<file path="config.mk">
export PLATFORM = asap7
export DESIGN_NAME = dsp48e2_simd_alu_flat
export DESIGN_NICKNAME = d
export VERILOG_FILES = /design/src/rtl/dsp_pkg.sv /design/src/rtl/dsp48e2_simd_alu_if.sv /design/src/rtl/dsp_simd_lane.sv /design/src/rtl/dsp48e2_simd_alu.sv /design/src/flat_wrapper.sv
export SDC_FILE = /design/constraint.sdc
export NUM_CORES = 1
export LEC_CHECK = 0
export BUFFER_PORTS_ARGS = -buffer_cell BUFx4_ASAP7_75t_R
export CAP_MARGIN = 10
export CORE_MARGIN = 2
export CORE_UTILIZATION = 55
export CORNER = BC
export DETAILED_ROUTE_END_ITERATION = 10
export GPL_ROUTABILITY_DRIVEN = 0
export GPL_TIMING_DRIVEN = 0
export MAX_ROUTING_LAYER = M5
export PLACE_DENSITY = 0.81
export SLEW_MARGIN = 20
export SYNTH_ARGS = -nofsm -noshare
export SYNTH_HDL_FRONTEND = slang
export SYNTH_SLANG_ARGS = --single-unit
</file>
<file path="constraint.sdc">
# times in ps, capacitances in fF
create_clock -name vclk -period 2020
set_input_delay 101 -clock vclk [all_inputs]
set_output_delay 101 -clock vclk [all_outputs]
set_load 0.5 [all_outputs]
</file>
<file path="src/rtl/dsp_pkg.sv">
// Shared types and constants for the SIMD post-adder/ALU: lane split modes,
// ALUMODE codes, OPMODE field values and the segment carry-link map.
package dsp_pkg;

  typedef enum logic [1:0] {
    ONE48  = 2'd0,
    TWO24  = 2'd1,
    FOUR12 = 2'd2
  } simd_mode_e;

  localparam int SEG_W  = 12;
  localparam int N_SEG  = 4;
  localparam int DATA_W = SEG_W * N_SEG;

  localparam logic [3:0] ALU_ADD      = 4'b0000;
  localparam logic [3:0] ALU_NOTZ_ADD = 4'b0001;
  localparam logic [3:0] ALU_NOT_SUM  = 4'b0010;
  localparam logic [3:0] ALU_SUB      = 4'b0011;

  localparam logic [1:0] X_P    = 2'b10;
  localparam logic [1:0] X_AB   = 2'b11;
  localparam logic [1:0] Y_ONES = 2'b11;
  localparam logic [2:0] Z_P    = 3'b010;
  localparam logic [2:0] Z_C    = 3'b011;
  localparam logic [1:0] W_C    = 2'b11;

  // Bit s set means 12-bit segment s takes its carry from segment s-1,
  // i.e. segments s-1 and s belong to the same SIMD lane.
  function automatic logic [3:0] seg_link(input simd_mode_e mode);
    logic [3:0] link;
    case (mode)
      TWO24:   link = 4'b1010;
      FOUR12:  link = 4'b0000;
      default: link = 4'b1110;
    endcase
    return link;
  endfunction

endpackage

</file>
<file path="src/rtl/dsp48e2_simd_alu_if.sv">
// Operand/result bundle of the SIMD ALU; the master drives operands and
// controls, the slave returns P and the per-lane carries.
interface dsp48e2_simd_alu_if;
  logic        cep;
  logic [29:0] a;
  logic [17:0] b;
  logic [47:0] c;
  logic        carryin;
  logic [3:0]  alumode;
  logic [8:0]  opmode;
  logic [47:0] p;
  logic [3:0]  carryout;

  modport master (
    output cep, a, b, c, carryin, alumode, opmode,
    input  p, carryout
  );

  modport slave (
    input  cep, a, b, c, carryin, alumode, opmode,
    output p, carryout
  );
endinterface

</file>
<file path="src/rtl/dsp_simd_lane.sv">
// One W-bit segment of the post-adder: optional Z inversion, four-operand
// add with a 2-bit chained carry, optional output inversion.
module dsp_simd_lane
  import dsp_pkg::*;
#(
  parameter int W = 12
) (
  input  logic [W-1:0] w,
  input  logic [W-1:0] x,
  input  logic [W-1:0] y,
  input  logic [W-1:0] z,
  input  logic [1:0]   cin,
  input  logic [3:0]   alumode,
  output logic [W-1:0] res,
  output logic [1:0]   cout
);

  logic         inv_z;
  logic         inv_out;
  logic [W-1:0] z_eff;
  logic [W+1:0] sum_full;

  // Four W-bit operands plus a carry of up to 3 fit in W+2 bits, so the
  // upper two bits carry exactly into the next segment when chained.
  always_comb begin
    inv_z    = (alumode == ALU_NOTZ_ADD) || (alumode == ALU_SUB);
    inv_out  = (alumode == ALU_NOT_SUM)  || (alumode == ALU_SUB);
    z_eff    = inv_z ? ~z : z;
    sum_full = {2'b00, w} + {2'b00, x} + {2'b00, y} + {2'b00, z_eff}
             + {{W{1'b0}}, cin};
    res      = inv_out ? ~sum_full[W-1:0] : sum_full[W-1:0];
    cout     = sum_full[W+1:W];
  end

endmodule

</file>
<file path="src/rtl/dsp48e2_simd_alu.sv">
// DSP48E2-style post-adder/ALU without multiplier: W/X/Y/Z muxes, SIMD lane
// split over four 12-bit segments, optional P/CARRYOUT register.
module dsp48e2_simd_alu
  import dsp_pkg::*;
#(
  parameter string USE_SIMD = "TWO24",
  parameter int    PREG     = 0
) (
  input  logic                 clock,
  input  logic                 reset,
  dsp48e2_simd_alu_if.slave    bus
);

  localparam simd_mode_e MODE = (USE_SIMD == "FOUR12") ? FOUR12 :
                                (USE_SIMD == "TWO24")  ? TWO24  : ONE48;
  localparam logic [3:0] LINK   = seg_link(MODE);
  localparam bit         PREG_ON = (PREG != 0);

  logic [DATA_W-1:0] ab;
  logic [DATA_W-1:0] p_fb;
  logic [DATA_W-1:0] w_mux;
  logic [DATA_W-1:0] x_mux;
  logic [DATA_W-1:0] y_mux;
  logic [DATA_W-1:0] z_mux;
  logic [DATA_W-1:0] p_alu;
  logic [3:0]        co_alu;
  logic [1:0]        seg_cout [N_SEG];

  logic [DATA_W-1:0] p_d;
  logic [DATA_W-1:0] p_q;
  logic [3:0]        co_d;
  logic [3:0]        co_q;

  assign ab = {bus.a, bus.b};
  // Without the output register there is no P to feed back; returning 0
  // keeps the datapath free of a combinational loop.
  assign p_fb = PREG_ON ? p_q : '0;

  always_comb begin
    x_mux = '0;
    y_mux = '0;
    z_mux = '0;
    w_mux = '0;
    case (bus.opmode[1:0])
      X_AB:    x_mux = ab;
      X_P:     x_mux = p_fb;
      default: x_mux = '0;
    endcase
    if (bus.opmode[3:2] == Y_ONES) begin
      y_mux = '1;
    end
    case (bus.opmode[6:4])
      Z_C:     z_mux = bus.c;
      Z_P:     z_mux = p_fb;
      default: z_mux = '0;
    endcase
    if (bus.opmode[8:7] == W_C) begin
      w_mux = bus.c;
    end
  end

  genvar gi;
  generate
    for (gi = 0; gi < N_SEG; gi++) begin : g_seg
      logic [1:0] cin_seg;

      if (gi == 0) begin : g_first
        assign cin_seg = {1'b0, bus.carryin};
      end else begin : g_chain
        assign cin_seg = LINK[gi] ? seg_cout[gi-1] : 2'b00;
      end

      dsp_simd_lane #(.W(SEG_W)) u_lane (
        .w       (w_mux[gi*SEG_W +: SEG_W]),
        .x       (x_mux[gi*SEG_W +: SEG_W]),
        .y       (y_mux[gi*SEG_W +: SEG_W]),
        .z       (z_mux[gi*SEG_W +: SEG_W]),
        .cin     (cin_seg),
        .alumode (bus.alumode),
        .res     (p_alu[gi*SEG_W +: SEG_W]),
        .cout    (seg_cout[gi])
      );

      // A lane reports its carry on the bit of its most significant segment.
      if (gi == N_SEG - 1) begin : g_top
        assign co_alu[gi] = |seg_cout[gi];
      end else begin : g_mid
        assign co_alu[gi] = LINK[gi+1] ? 1'b0 : |seg_cout[gi];
      end
    end
  endgenerate

  always_comb begin
    p_d  = p_q;
    co_d = co_q;
    if (bus.cep) begin
      p_d  = p_alu;
      co_d = co_alu;
    end
  end

  always_ff @(posedge clock) begin
    if (reset) begin
      p_q  <= '0;
      co_q <= '0;
    end else begin
      p_q  <= p_d;
      co_q <= co_d;
    end
  end

  assign bus.p        = PREG_ON ? p_q  : p_alu;
  assign bus.carryout = PREG_ON ? co_q : co_alu;

endmodule

</file>
<file path="src/flat_wrapper.sv">
// flat-port wrapper written by rule: the top's interface ports become plain ports
module dsp48e2_simd_alu_flat import dsp_pkg::*;
#(
  parameter string USE_SIMD = "     ",
  parameter int    PREG     = 0
)
  (clock, reset, bus_cep, bus_a, bus_b, bus_c, bus_carryin, bus_alumode, bus_opmode, bus_p, bus_carryout);
  dsp48e2_simd_alu_if bus_i ();
  input  logic clock;
  input  logic reset;
  input wire logic [$bits(bus_i.cep)-1:0] bus_cep;
  input wire logic [$bits(bus_i.a)-1:0] bus_a;
  input wire logic [$bits(bus_i.b)-1:0] bus_b;
  input wire logic [$bits(bus_i.c)-1:0] bus_c;
  input wire logic [$bits(bus_i.carryin)-1:0] bus_carryin;
  input wire logic [$bits(bus_i.alumode)-1:0] bus_alumode;
  input wire logic [$bits(bus_i.opmode)-1:0] bus_opmode;
  output wire logic [$bits(bus_i.p)-1:0] bus_p;
  output wire logic [$bits(bus_i.carryout)-1:0] bus_carryout;
  assign bus_i.cep = bus_cep;
  assign bus_i.a = bus_a;
  assign bus_i.b = bus_b;
  assign bus_i.c = bus_c;
  assign bus_i.carryin = bus_carryin;
  assign bus_i.alumode = bus_alumode;
  assign bus_i.opmode = bus_opmode;
  assign bus_p = bus_i.p;
  assign bus_carryout = bus_i.carryout;
  dsp48e2_simd_alu #(.USE_SIMD(USE_SIMD), .PREG(PREG)) u_core (.clock(clock), .reset(reset), .bus(bus_i));
endmodule
</file>
<file path="asap7_excerpts/config.mk">
# Excerpt of asap7/config.mk
# The design's config.mk overrides what is set with ?=.
export DONT_USE_CELLS          = *x1p*_ASAP7* *xp*_ASAP7*
export DONT_USE_CELLS          += SDF* ICG*
export MIN_ROUTING_LAYER       ?= M2
export MIN_CLK_ROUTING_LAYER   ?= M4
export MAX_ROUTING_LAYER       ?= M7
</file>
<file path="asap7_excerpts/tech.lef">
# Excerpt of asap7/lef/asap7_tech_1x_201209.lef
LAYER M1
  TYPE ROUTING ;
  DIRECTION VERTICAL ;
  PITCH 0.036 ;
  WIDTH 0.018 ;
END M1
LAYER M2
  TYPE ROUTING ;
  DIRECTION HORIZONTAL ;
  WIDTH 0.018 ;
  PITCH 0.045 0.036 ;
END M2
LAYER M3
  TYPE ROUTING ;
  DIRECTION VERTICAL ;
  PITCH 0.036 ;
  WIDTH 0.018 ;
END M3
LAYER M4
  TYPE ROUTING ;
  DIRECTION HORIZONTAL ;
  PITCH 0.048 ;
  WIDTH 0.024 ;
END M4
LAYER M5
  TYPE ROUTING ;
  DIRECTION VERTICAL ;
  PITCH 0.048 ;
  WIDTH 0.024 ;
END M5
LAYER M6
  TYPE ROUTING ;
  DIRECTION HORIZONTAL ;
  PITCH 0.064 ;
  WIDTH 0.032 ;
END M6
LAYER M7
  TYPE ROUTING ;
  DIRECTION VERTICAL ;
  PITCH 0.064 ;
  WIDTH 0.032 ;
  TYPE ROUTING ;
  DIRECTION VERTICAL ;
END M7
# Excerpt of asap7/lef/asap7sc7p5t_28_R_1x_220121a.lef
SITE asap7sc7p5t
  CLASS CORE ;
  SIZE 0.054 BY 0.270 ;
END asap7sc7p5t
</file>
<file path="asap7_excerpts/setRC.tcl">
# Excerpt of asap7/setRC.tcl
# kohm/um and fF/um, for estimates until the routed wires are extracted.
set_layer_rc -layer M2 -resistance 4.62311E-02 -capacitance 1.84542E-01
set_layer_rc -layer M3 -resistance 3.63251E-02 -capacitance 1.53955E-01
set_layer_rc -layer M4 -resistance 2.03083E-02 -capacitance 1.89434E-01
set_layer_rc -layer M5 -resistance 1.93005E-02 -capacitance 1.71593E-01
set_layer_rc -layer M6 -resistance 1.18619E-02 -capacitance 1.76146E-01
set_layer_rc -layer M7 -resistance 1.25311E-02 -capacitance 1.47030E-01
set_wire_rc -signal -resistance 3.23151E-02 -capacitance 1.73323E-01
set_wire_rc -clock -resistance 5.13971E-02 -capacitance 1.44549E-01
</file>
<file path="asap7_excerpts/cells.lib">
/* Parts of the Liberty data used for synthesis and timing (excerpt, values as in the source).
   Cells: for some kinds of gate, the type with the most instances after synthesis. Some cells of
   the worst setup path after synthesis are included. Some of that path's arcs have their delay
   table, with only the index points near the path's slews and loads. Where several tables fit an
   arc's edges, the slowest sets its delay; tables that set no delay on this path are left out. The
   other tables are samples, cut to their first index points. Units and nominal conditions, the same
   in each file, are given once. Everything else is left out. */
/* asap7/lib/NLDM/asap7sc7p5t_AO_RVT_FF_nldm_211120.lib.gz */
library (asap7sc7p5t_AO_RVT_FF_nldm_211120) {
  delay_model : table_lookup;
  capacitive_load_unit (1,ff);
  leakage_power_unit : "1pW";
  time_unit : "1ps";
  voltage_unit : "1V";
  input_threshold_pct_fall : 50;
  input_threshold_pct_rise : 50;
  nom_temperature : 0;
  nom_voltage : 0.77;
  output_threshold_pct_fall : 50;
  output_threshold_pct_rise : 50;
  slew_lower_threshold_pct_fall : 10;
  slew_lower_threshold_pct_rise : 10;
  slew_upper_threshold_pct_fall : 90;
  slew_upper_threshold_pct_rise : 90;
  operating_conditions (PVT_0P77V_0C) {
    process : 1;
    temperature : 0;
    voltage : 0.77;
  }
  lu_table_template (delay_template_7x7_x1) {
    variable_1 : input_net_transition;
    variable_2 : total_output_net_capacitance;
  }
  cell (AO21x1_ASAP7_75t_R) {
    area : 0.08748;
    pin (Y) {
      direction : output;
      function : "(A1 * A2) + (B)";
      max_capacitance : 46.08;
      timing () {
        related_pin : "B";
        timing_sense : positive_unate;
        timing_type : combinational;
        when : "(!A1 * A2)";
        cell_fall (delay_template_7x7_x1) {
          index_1 ("10, 20");
          index_2 ("0.72, 1.44");
          values ( \
            "16.1007, 18.2854", \
            "18.1893, 20.3957" \
          );
        }
      }
    }
    pin (A1) {
      direction : input;
      capacitance : 0.620008;
    }
    pin (A2) {
      direction : input;
      capacitance : 0.634173;
    }
    pin (B) {
      direction : input;
      capacitance : 0.634463;
    }
  }
}
/* asap7/lib/NLDM/asap7sc7p5t_INVBUF_RVT_FF_nldm_220122.lib.gz */
library (asap7sc7p5t_INVBUF_RVT_FF_nldm_211120) {
  lu_table_template (delay_template_7x7_x1) {
    variable_1 : input_net_transition;
    variable_2 : total_output_net_capacitance;
  }
  cell (BUFx2_ASAP7_75t_R) {
    area : 0.0729;
    leakage_power () {
      value : 86.9786;
    }
    pin (Y) {
      direction : output;
      function : "A";
      max_capacitance : 92.16;
    }
    pin (A) {
      direction : input;
      capacitance : 0.577042;
    }
  }
  cell (INVx1_ASAP7_75t_R) {
    area : 0.04374;
    leakage_power () {
      value : 32.6162;
    }
    pin (Y) {
      direction : output;
      function : "!A";
      max_capacitance : 46.08;
      timing () {
        related_pin : "A";
        timing_sense : negative_unate;
        timing_type : combinational;
        cell_rise (delay_template_7x7_x1) {
          index_1 ("10, 20, 40, 80");
          index_2 ("1.44, 2.88, 5.76, 11.52, 23.04, 46.08");
          values ( \
            "8.77241, 12.5882, 20.1878, 35.2695, 65.3812, 125.717", \
            "11.5546, 16.0743, 23.6779, 38.7117, 68.7532, 129.057", \
            "15.3862, 21.4407, 30.6086, 45.8807, 76.0423, 136.01", \
            "20.7902, 28.861, 41.2033, 59.6935, 89.9615, 149.886" \
          );
        }
      }
    }
    pin (A) {
      direction : input;
      capacitance : 0.683716;
    }
  }
}
/* asap7/lib/NLDM/asap7sc7p5t_OA_RVT_FF_nldm_211120.lib.gz */
library (asap7sc7p5t_OA_RVT_FF_nldm_211120) {
  lu_table_template (delay_template_7x7_x1) {
    variable_1 : input_net_transition;
    variable_2 : total_output_net_capacitance;
  }
  cell (OA21x2_ASAP7_75t_R) {
    area : 0.10206;
    pin (Y) {
      direction : output;
      function : "(A1 * B) + (A2 * B)";
      max_capacitance : 92.16;
      timing () {
        related_pin : "A1";
        timing_sense : positive_unate;
        timing_type : combinational;
        cell_fall (delay_template_7x7_x1) {
          index_1 ("10, 20, 40");
          index_2 ("1.44, 2.88, 5.76");
          values ( \
            "18.0556, 20.5361, 24.6566", \
            "20.2547, 22.7275, 26.8179", \
            "23.7309, 26.284, 30.5035" \
          );
        }
      }
    }
    pin (A1) {
      direction : input;
      capacitance : 0.618357;
    }
    pin (A2) {
      direction : input;
      capacitance : 0.64849;
    }
    pin (B) {
      direction : input;
      capacitance : 0.636321;
    }
  }
}
/* asap7/lib/NLDM/asap7sc7p5t_SIMPLE_RVT_FF_nldm_211120.lib.gz */
library (asap7sc7p5t_SIMPLE_RVT_FF_nldm_250407) {
  lu_table_template (delay_template_7x7) {
    variable_1 : input_net_transition;
    variable_2 : total_output_net_capacitance;
  }
  power_lut_template (power_template_7x7) {
    variable_1 : input_transition_time;
    variable_2 : total_output_net_capacitance;
  }
  cell (AND3x1_ASAP7_75t_R) {
    area : 0.08748;
    cell_leakage_power : 64.4823;
    leakage_power () {
      value : 64.4823;
    }
    pin (Y) {
      direction : output;
      function : "(A * B * C)";
      max_capacitance : 46.08;
    }
    pin (A) {
      direction : input;
      capacitance : 0.653322;
    }
    pin (B) {
      direction : input;
      capacitance : 0.612447;
    }
    pin (C) {
      direction : input;
      capacitance : 0.645417;
    }
  }
  cell (FAx1_ASAP7_75t_R) {
    area : 0.20412;
    cell_leakage_power : 145.43;
    leakage_power () {
      value : 145.43;
    }
    pin (CON) {
      direction : output;
      function : "(!A * !B) + (!A * !CI) + (!B * !CI)";
      max_capacitance : 46.08;
      timing () {
        related_pin : "B";
        timing_sense : negative_unate;
        timing_type : combinational;
        when : "(A * !CI)";
        cell_fall (delay_template_7x7) {
          index_1 ("10, 20, 40, 80");
          index_2 ("1.44, 2.88");
          values ( \
            "16.6264, 22.5406", \
            "19.5495, 25.5166", \
            "24.6017, 31.4497", \
            "31.0732, 40.0173" \
          );
        }
      }
      internal_power () {
        related_pin : "CI";
        rise_power (power_template_7x7) {
          index_1 ("5, 10");
          index_2 ("0.72, 1.44, 2.88");
          values ( \
            "0.563796, 0.567679, 0.570539", \
            "0.555499, 0.561588, 0.566847" \
          );
        }
      }
    }
    pin (SN) {
      direction : output;
      function : "(A * B * !CI) + (A * !B * CI) + (!A * B * CI) + (!A * !B * !CI)";
      max_capacitance : 46.08;
    }
    pin (A) {
      direction : input;
      capacitance : 2.04328;
    }
    pin (B) {
      direction : input;
      capacitance : 2.24198;
    }
    pin (CI) {
      direction : input;
      capacitance : 1.65129;
    }
  }
  cell (NAND3x1_ASAP7_75t_R) {
    area : 0.16038;
    pin (Y) {
      direction : output;
      function : "(!A) + (!B) + (!C)";
      max_capacitance : 46.08;
      timing () {
        related_pin : "B";
        timing_sense : negative_unate;
        timing_type : combinational;
        cell_fall (delay_template_7x7) {
          index_1 ("20, 40");
          index_2 ("1.44, 2.88, 5.76");
          values ( \
            "10.4548, 13.7875, 19.7356", \
            "12.3912, 16.458, 23.3216" \
          );
        }
      }
    }
    pin (A) {
      direction : input;
      capacitance : 1.42068;
    }
    pin (B) {
      direction : input;
      capacitance : 1.38196;
    }
    pin (C) {
      direction : input;
      capacitance : 1.33341;
    }
  }
  cell (OR3x1_ASAP7_75t_R) {
    area : 0.08748;
    pin (Y) {
      direction : output;
      function : "(A) + (B) + (C)";
      max_capacitance : 46.08;
      timing () {
        related_pin : "B";
        timing_sense : positive_unate;
        timing_type : combinational;
        cell_fall (delay_template_7x7) {
          index_1 ("5, 10, 20");
          index_2 ("2.88, 5.76");
          values ( \
            "26.0397, 33.4254", \
            "27.0857, 34.4821", \
            "29.2927, 36.6892" \
          );
        }
      }
    }
    pin (A) {
      direction : input;
      capacitance : 0.653695;
    }
    pin (B) {
      direction : input;
      capacitance : 0.613187;
    }
    pin (C) {
      direction : input;
      capacitance : 0.646268;
    }
  }
  cell (XNOR2x1_ASAP7_75t_R) {
    area : 0.17496;
    pin (Y) {
      direction : output;
      function : "(A * B) + (!A * !B)";
      max_capacitance : 46.08;
      timing () {
        related_pin : "B";
        timing_sense : positive_unate;
        timing_type : combinational;
        when : "A";
        cell_fall (delay_template_7x7) {
          index_1 ("10, 20");
          index_2 ("0.72, 1.44, 2.88");
          values ( \
            "14.4769, 16.2106, 19.374", \
            "17.4439, 19.1772, 22.3421" \
          );
        }
      }
    }
    pin (A) {
      direction : input;
      capacitance : 1.68122;
    }
    pin (B) {
      direction : input;
      capacitance : 1.69924;
    }
  }
  cell (XNOR2x2_ASAP7_75t_R) {
    area : 0.16038;
    cell_leakage_power : 154.365;
    leakage_power () {
      value : 154.365;
    }
    pin (Y) {
      direction : output;
      function : "(A * B) + (!A * !B)";
      max_capacitance : 92.16;
      internal_power () {
        related_pin : "B";
        rise_power (power_template_7x7) {
          index_1 ("5, 10, 20");
          index_2 ("1.44, 2.88");
          values ( \
            "1.28126, 1.30148", \
            "1.26902, 1.28803", \
            "1.2616, 1.28099" \
          );
        }
      }
    }
    pin (A) {
      direction : input;
      capacitance : 1.08224;
    }
    pin (B) {
      direction : input;
      capacitance : 1.01434;
    }
  }
}
</file>
* Yosys cells after proc, flatten, opt, wreduce, memory -nomap -nowiden
Index checks and enable logic that the tools add are counted.
** Storage, ports and cells
- Output and inout port bits :: 52
- Logic and storage cells :: 46
- Bits in registers :: 0
** Operators by class
- Bitwise gates (word level) :: 8
- Mux-type cells :: 12
- Equal/unequal tests :: 7
- $add $sub $neg :: 16
- Reductions and logical operators :: 3
** Operators with widths (count)
- $mux W48 :: 4
- $mux W12 :: 8
- $not A12 Y12 :: 8
- $add A13 B12 Y14 :: 4
- $add A14 B12 Y14 :: 4
- $add A12 B12 Y13 :: 4
- $add A14 B2 Y14 :: 3
- $add A14 B1 Y14 :: 1
- $eq A4 B2 Y1 const B :: 2
- $eq A2 B2 Y1 const B :: 3
- $eq A4 B1 Y1 const B :: 1
- $eq A3 B2 Y1 const B :: 1
- $logic_or A1 B1 Y1 :: 2
- $reduce_or A2 Y1 :: 1

* Logic depth before layout (Yosys ltp)
- Depth in word-level cells :: 11
- Depth in mapped cells :: 58
- Gate-level depth less buffers :: 56

* By module
Synthesis repeated with hierarchy kept, for this count alone.
** Unflattened totals
- Cells, all modules :: 890
- Area total of the unflattened synthesis :: 110.064 um^2
** By module, submodules not included
- dsp_simd_lane :: instances 4, seq. area each 0.000 um^2, cells each 176, area each 23.007 um^2
- dsp48e2_simd_alu :: instances 1, seq. area each 0.000 um^2, cells each 186, area each 18.035 um^2

* Least setup slack after synthesis
No wires, ideal clock.
- Path kind :: input to output
- From :: in bus_opmode[2]
- To :: out bus_carryout[3]
- Stages on the path :: 51
- Arrival :: 1620.8 ps
- Required time :: 1919.0 ps
- Setup slack :: 298.2 ps
- Cells stage by stage :: NAND2x1 > INVx1 > FAx1 > INVx1 > FAx1 > OA211x2 > AOI21x1 > NAND3x1 > OA211x2 > OR3x1 > AO21x1 > NAND3x1 > FAx1 > INVx1 > FAx1 > INVx1 > AO32x1 > INVx1 > [... 15 more ...] > MAJx2 > OA211x2 > MAJx2 > OAI21x1 > MAJx2 > MAJx2 > FAx1 > INVx1 > FAx1 > INVx1 > FAx1 > MAJx2 > MAJx2 > OA21x2 > OA211x2 > AO221x1 > XNOR2x1 > AO221x2
** On the way
- Cells in the longest elaborated chain, start to end :: 9
** RTL lines
- start: declaration :: RTL line flat_wrapper.sv:17 : input wire logic [$bits(bus_i.opmode)-1:0] bus_opmode;
- $eq A2 B2 Y1 (*) :: RTL line dsp48e2_simd_alu.sv:49 : if (bus.opmode[3:2] == Y_ONES) begin
- $mux W48 (*) :: RTL line dsp48e2_simd_alu.sv:49
- $add A13 B12 Y14 :: RTL line dsp_simd_lane.sv:29 : sum_full = {2'b00, w} + {2'b00, x} + {2'b00, y} + {2'b00, z_eff}
- $add A14 B12 Y14 :: RTL line dsp_simd_lane.sv:29
- $add A14 B1 Y14 :: RTL line dsp_simd_lane.sv:30 : + {{W{1'b0}}, cin};
- $add A14 B2 Y14 (2 in series) :: RTL line dsp_simd_lane.sv:30
- $add A14 B2 Y14 (*) :: RTL line dsp_simd_lane.sv:30
- $reduce_or A2 Y1 (*) :: RTL line dsp48e2_simd_alu.sv:86 : assign co_alu[gi] = |seg_cout[gi];
- end: declaration :: RTL line flat_wrapper.sv:19 : output wire logic [$bits(bus_i.carryout)-1:0] bus_carryout;
Every way passes the cells marked *; elsewhere a longest branch is shown, timed or not.

* Worst setup path after layout
- From :: in bus_opmode[6]
- To :: out bus_carryout[3]
** On the way
- Cells in the longest elaborated chain, start to end :: 10
** RTL lines
- $eq A3 B2 Y1 (*) :: RTL line dsp48e2_simd_alu.sv:52 : case (bus.opmode[6:4])
- $mux W48 (*) :: RTL line dsp48e2_simd_alu.sv:52
- $not A12 Y12 :: RTL line dsp_simd_lane.sv:28 : z_eff = inv_z ? ~z : z;
- $mux W12 :: RTL line dsp_simd_lane.sv:28
- $add A14 B12 Y14 :: RTL line dsp_simd_lane.sv:29
- $add A14 B1 Y14 :: RTL line dsp_simd_lane.sv:30
- $add A14 B2 Y14 (2 in series) :: RTL line dsp_simd_lane.sv:30
- $add A14 B2 Y14 (*) :: RTL line dsp_simd_lane.sv:30
- $reduce_or A2 Y1 (*) :: RTL line dsp48e2_simd_alu.sv:86
Marked as above.

* Cells and area after synthesis, for the excerpt's cell types
** Instances and area
- XNOR2x2 :: count 158, total area 25.340 um^2
- INVx1 :: count 122, total area 5.336 um^2
- FAx1 :: count 102, total area 20.820 um^2
- AND3x1 :: count 96, total area 8.398 um^2
- BUFx2 :: count 41, total area 2.989 um^2
- OA21x2 :: count 17, total area 1.735 um^2
- AO21x1 :: count 11, total area 0.962 um^2
- OR3x1 :: count 9, total area 0.787 um^2
- XNOR2x1 :: count 8, total area 1.400 um^2
- NAND3x1 :: count 3, total area 0.481 um^2
- other types (22) :: count 226, total area 25.632 um^2
- all cells :: count 793, total area 93.881 um^2

* Worst setup path after synthesis, arc by arc
No wires, ideal clock.
** Launch
- Path kind :: input to output
- Arrival at the input port :: 101.0 ps
** Arcs
- NAND2x1 :: pins A -> Y, transitions rise -> fall, input transition 0.0 ps, fanout 2, load capacitance 2.34 fF, cell delay 7.9 ps, output arrival 108.9 ps
- INVx1 :: pins A -> Y, transitions fall -> rise, input transition 12.7 ps, fanout 47, load capacitance 77.50 fF, cell delay 208.9 ps, output arrival 317.8 ps
- FAx1 :: pins CI -> SN, transitions rise -> fall, input transition 459.3 ps, fanout 1, load capacitance 0.68 fF, cell delay 82.3 ps, output arrival 400.2 ps
- INVx1 :: pins A -> Y, transitions fall -> rise, input transition 72.4 ps, fanout 1, load capacitance 2.04 fF, cell delay 23.0 ps, output arrival 423.2 ps
- FAx1 :: pins A -> SN, transitions rise -> fall, input transition 28.3 ps, fanout 5, load capacitance 4.61 fF, cell delay 81.2 ps, output arrival 504.3 ps
- OA211x2 :: pins A1 -> Y, transitions fall -> fall, input transition 69.5 ps, fanout 1, load capacitance 1.24 fF, cell delay 33.9 ps, output arrival 538.2 ps
- AOI21x1 :: pins B -> Y, transitions fall -> rise, input transition 10.8 ps, fanout 2, load capacitance 2.46 fF, cell delay 13.9 ps, output arrival 552.1 ps
- NAND3x1 :: pins B -> Y, transitions rise -> fall, input transition 28.0 ps, fanout 4, load capacitance 2.35 fF, cell delay 13.5 ps, output arrival 565.6 ps
- OA211x2 :: pins A1 -> Y, transitions fall -> fall, input transition 18.1 ps, fanout 1, load capacitance 0.61 fF, cell delay 23.5 ps, output arrival 589.1 ps
- OR3x1 :: pins B -> Y, transitions fall -> fall, input transition 9.2 ps, fanout 3, load capacitance 3.10 fF, cell delay 27.5 ps, output arrival 616.6 ps
- AO21x1 :: pins B -> Y, transitions fall -> fall, input transition 19.9 ps, fanout 1, load capacitance 1.34 fF, cell delay 20.1 ps, output arrival 636.6 ps
- NAND3x1 :: pins B -> Y, transitions fall -> rise, input transition 10.3 ps, fanout 1, load capacitance 2.04 fF, cell delay 14.7 ps, output arrival 651.3 ps
- [... 31 more ...]
- FAx1 :: pins CON -> SN, transitions fall -> rise, input transition 82.1 ps, fanout 1, load capacitance 0.68 fF, cell delay 21.7 ps, output arrival 1349.8 ps
- INVx1 :: pins A -> Y, transitions rise -> fall, input transition 70.7 ps, fanout 1, load capacitance 2.24 fF, cell delay 19.6 ps, output arrival 1369.4 ps
- FAx1 :: pins B -> SN, transitions fall -> fall, input transition 25.3 ps, fanout 3, load capacitance 2.33 fF, cell delay 52.3 ps, output arrival 1421.7 ps
- INVx1 :: pins A -> Y, transitions fall -> rise, input transition 41.2 ps, fanout 1, load capacitance 2.24 fF, cell delay 18.9 ps, output arrival 1440.6 ps
- FAx1 :: pins B -> CON, transitions rise -> fall, input transition 23.3 ps, fanout 2, load capacitance 2.25 fF, cell delay 23.8 ps, output arrival 1464.4 ps
- MAJx2 :: pins B -> Y, transitions fall -> fall, input transition 32.4 ps, fanout 1, load capacitance 1.08 fF, cell delay 27.5 ps, output arrival 1492.0 ps
- MAJx2 :: pins C -> Y, transitions fall -> fall, input transition 8.6 ps, fanout 2, load capacitance 1.70 fF, cell delay 20.9 ps, output arrival 1512.9 ps
- OA21x2 :: pins A1 -> Y, transitions fall -> fall, input transition 10.2 ps, fanout 2, load capacitance 1.65 fF, cell delay 18.5 ps, output arrival 1531.4 ps
- OA211x2 :: pins A2 -> Y, transitions fall -> fall, input transition 8.6 ps, fanout 3, load capacitance 2.23 fF, cell delay 24.7 ps, output arrival 1556.1 ps
- AO221x1 :: pins B2 -> Y, transitions fall -> fall, input transition 13.3 ps, fanout 1, load capacitance 1.70 fF, cell delay 25.1 ps, output arrival 1581.2 ps
- XNOR2x1 :: pins B -> Y, transitions fall -> fall, input transition 13.6 ps, fanout 1, load capacitance 0.53 fF, cell delay 15.1 ps, output arrival 1596.3 ps
- AO221x2 :: pins C -> Y, transitions fall -> fall, input transition 8.7 ps, fanout 1, load capacitance 0.50 fF, cell delay 24.5 ps, output arrival 1620.8 ps
** End of the path
- Arrival :: 1620.8 ps
- Required time :: 1919.0 ps
- Setup slack :: 298.2 ps

==> results_dict.tcl <==
set metrics [dict create \
    outcome "complete, no violations" \
    vias 7096 \
    cts.repair.resized 0 \
    fmax_mhz 612 \
    startpoint_type "primary input" \
    wl_m4_um 307 \
    fin_tns_setup_ps 0 \
    syn_area_um2 93.9 \
    hold_viol 0 \
    ys_seq_area_share_pct 0 \
    worstHoldPathCells 5 \
    cpMostUsedCell "FAx1" \
    final_cell_mix "158 x XNOR2x2, 157 x BUFx4, 121 x INVx1" \
    drc 0 \
    core_area_um2 164 \
    vdd_ir_drop_max_mv 0.315 \
    syn_avg_cell_area_um2 0.118 \
    hold_class "primary input to output pin" \
    drv_cap 0 \
    synthCells 793 \
    period_needed_ps 1634 \
    drt-m2-wl_um 739 \
    postRouteAntennaNets 0 \
    first_iter_violations 137 \
    cp_max_fo 10 \
    grt_usage_pct 11.9 \
    nClkBuffers 0 \
    rows 47 \
    period_share_pct 80.9 \
    ys_warn_count 1 \
    final_max_slew_viol_count 0 \
    power-per-cell-area_nw_per_um2 1680 \
    setup_violations 0 \
    cp_slowest_stage_delay_ps 82 \
    gr-total-overflow 0 \
    cp-end-kind "output pin" \
    max_slew_margin_pct 63.5 \
    hpwl_mm 1.94 \
    p_leak_nw 92.1 \
    wl_per_cell_um 2.10 \
    final_common_cell "XNOR2x2" \
    grt_max_degree 24 \
    io_buffers 157 \
    synth.distinct_cells 32 \
    worstPathRequired_ps 1919 \
    die_area_um2 291 \
    seq_cells 0 \
    num_antenna_cells 0 \
    num_io_pins 165 \
    cts_setup_buffers 0 \
    worstSetupPathType "primary input to output pin" \
    m3_length_mm 1.03 \
    crit_slowest_cell "FAx1" \
    rsz0062_at_grt "no" \
    holdPathEnd "bus_p[0]" \
    holdBufCountCts 0 \
    drive_gt1_share_pct 58.5 \
    worstMarginPinSlew_ps 117 \
    routed_wl_mm 2.20 \
    grt_pass1_wl_mm 3.42 \
    power_w 0.000191 \
    register_area_um2 0 \
    first_pass_iters 4 \
    initial_core_util_pct 57.1 \
    area_delta_synth_final_pct 20.8 \
    grt_pass1_vias 6948 \
    final_nets 1171 \
    viasPerCell 6.77 \
    dieHeight_um 17.1 \
    critPathArrivalTime_ps 1533 \
    die_w_um 17.1 \
    worstHoldStart "bus_c[0]" \
]
-- critical path, delay by kind of cell --
kind	cells	cell delay, ps
XOR/XNOR	2	42
adder cells (fa/ha/maj)	25	787
buffers and inverters	12	195
AO/OA/AOI/OAI	13	291
AND/OR/NAND/NOR	5	102
-- worst max path at each step --
stage                       start               to
detailed placement  bus_opmode[6]  bus_carryout[3]
CTS                 bus_opmode[6]  bus_carryout[3]
floorplan           bus_opmode[2]  bus_carryout[3]
global placement    bus_opmode[2]  bus_carryout[3]
finish              bus_opmode[6]  bus_carryout[3]
global route        bus_opmode[6]  bus_carryout[3]
-- report_power, final --
group | total [W] | switching (W) | internal [W]
clock network | 0 | 0 | 0
logic | 0.000191 | 0.0000739 | 0.000117
registers | 0 | 0 | 0
total | 0.000191 | 0.0000739 | 0.000117
-- cell usage after synthesis (4+ instances only) --
library cell | n | share of area (%)
AND2x2 | 64 | 6.0
AND3x1 | 96 | 8.9
AO21x1 | 11 | 1.0
BUFx2 | 41 | 3.2
FAx1 | 102 | 22
INVx1 | 122 | 5.7
MAJx2 | 40 | 5.6
NAND2x1 | 16 | 1.5
OA211x2 | 13 | 1.6
OA21x2 | 17 | 1.8
OA22x2 | 4 | 0.62
OAI21x1 | 10 | 1.2
OR2x2 | 26 | 2.4
OR3x1 | 9 | 0.84
OR4x1 | 5 | 0.54
XNOR2x1 | 8 | 1.5
XNOR2x2 | 158 | 27
XOR2x2 | 24 | 4.1
-- stage by stage --
step	hold slack (ps)	setup WS [ps]	cells	util (%)	cell area, um^2
6_report	276	386	1048	69.0	113
5_1_grt	278	332	1048	69.0	113
4_1_cts	277	385	1048	69.0	113
3_5_place_dp	277	387	1048	69.0	113
3_3_place_gp	273	154	1046	68.5	113
2_1_floorplan	239	298	795	-	94.0
-- layer usage --
layer	vias to the layer above	track usage (%)	part of all wire, %
M1	2588	-	-
M5	0	2.65	5.6
M4	95	3.39	14
M7	-	-	0
M3	450	18.6	47
M2	3963	19.7	34
M6	0	-	0
-- cell type report --
class                           count  area (um^2)
Multi-Input combinational cell    627         85.3
Fill cell                         951         51.1
Timing Repair Buffer              159         16.7
Inverter                          122         5.37
Buffer                             43         3.22
Tap cell                           94         2.74
Tie cell                            3        0.131
-- kinds of logic (layout without fill, tap and decap cells) --
| family | after synthesis | in the layout | share of synthesized area (%) |
|---|---|---|---|
| adder cells (fa/ha/maj) | 142 | 142 | 27.8 |
| AND/OR/NAND/NOR | 225 | 225 | 21.5 |
| buffers and inverters | 165 | 324 | 9.12 |
| other | 1 | 3 | 0.0466 |
| XOR/XNOR | 190 | 190 | 32.6 |
| AO/OA/AOI/OAI | 70 | 70 | 8.99 |
No activity file was read; power rests on OpenSTA's default activity.
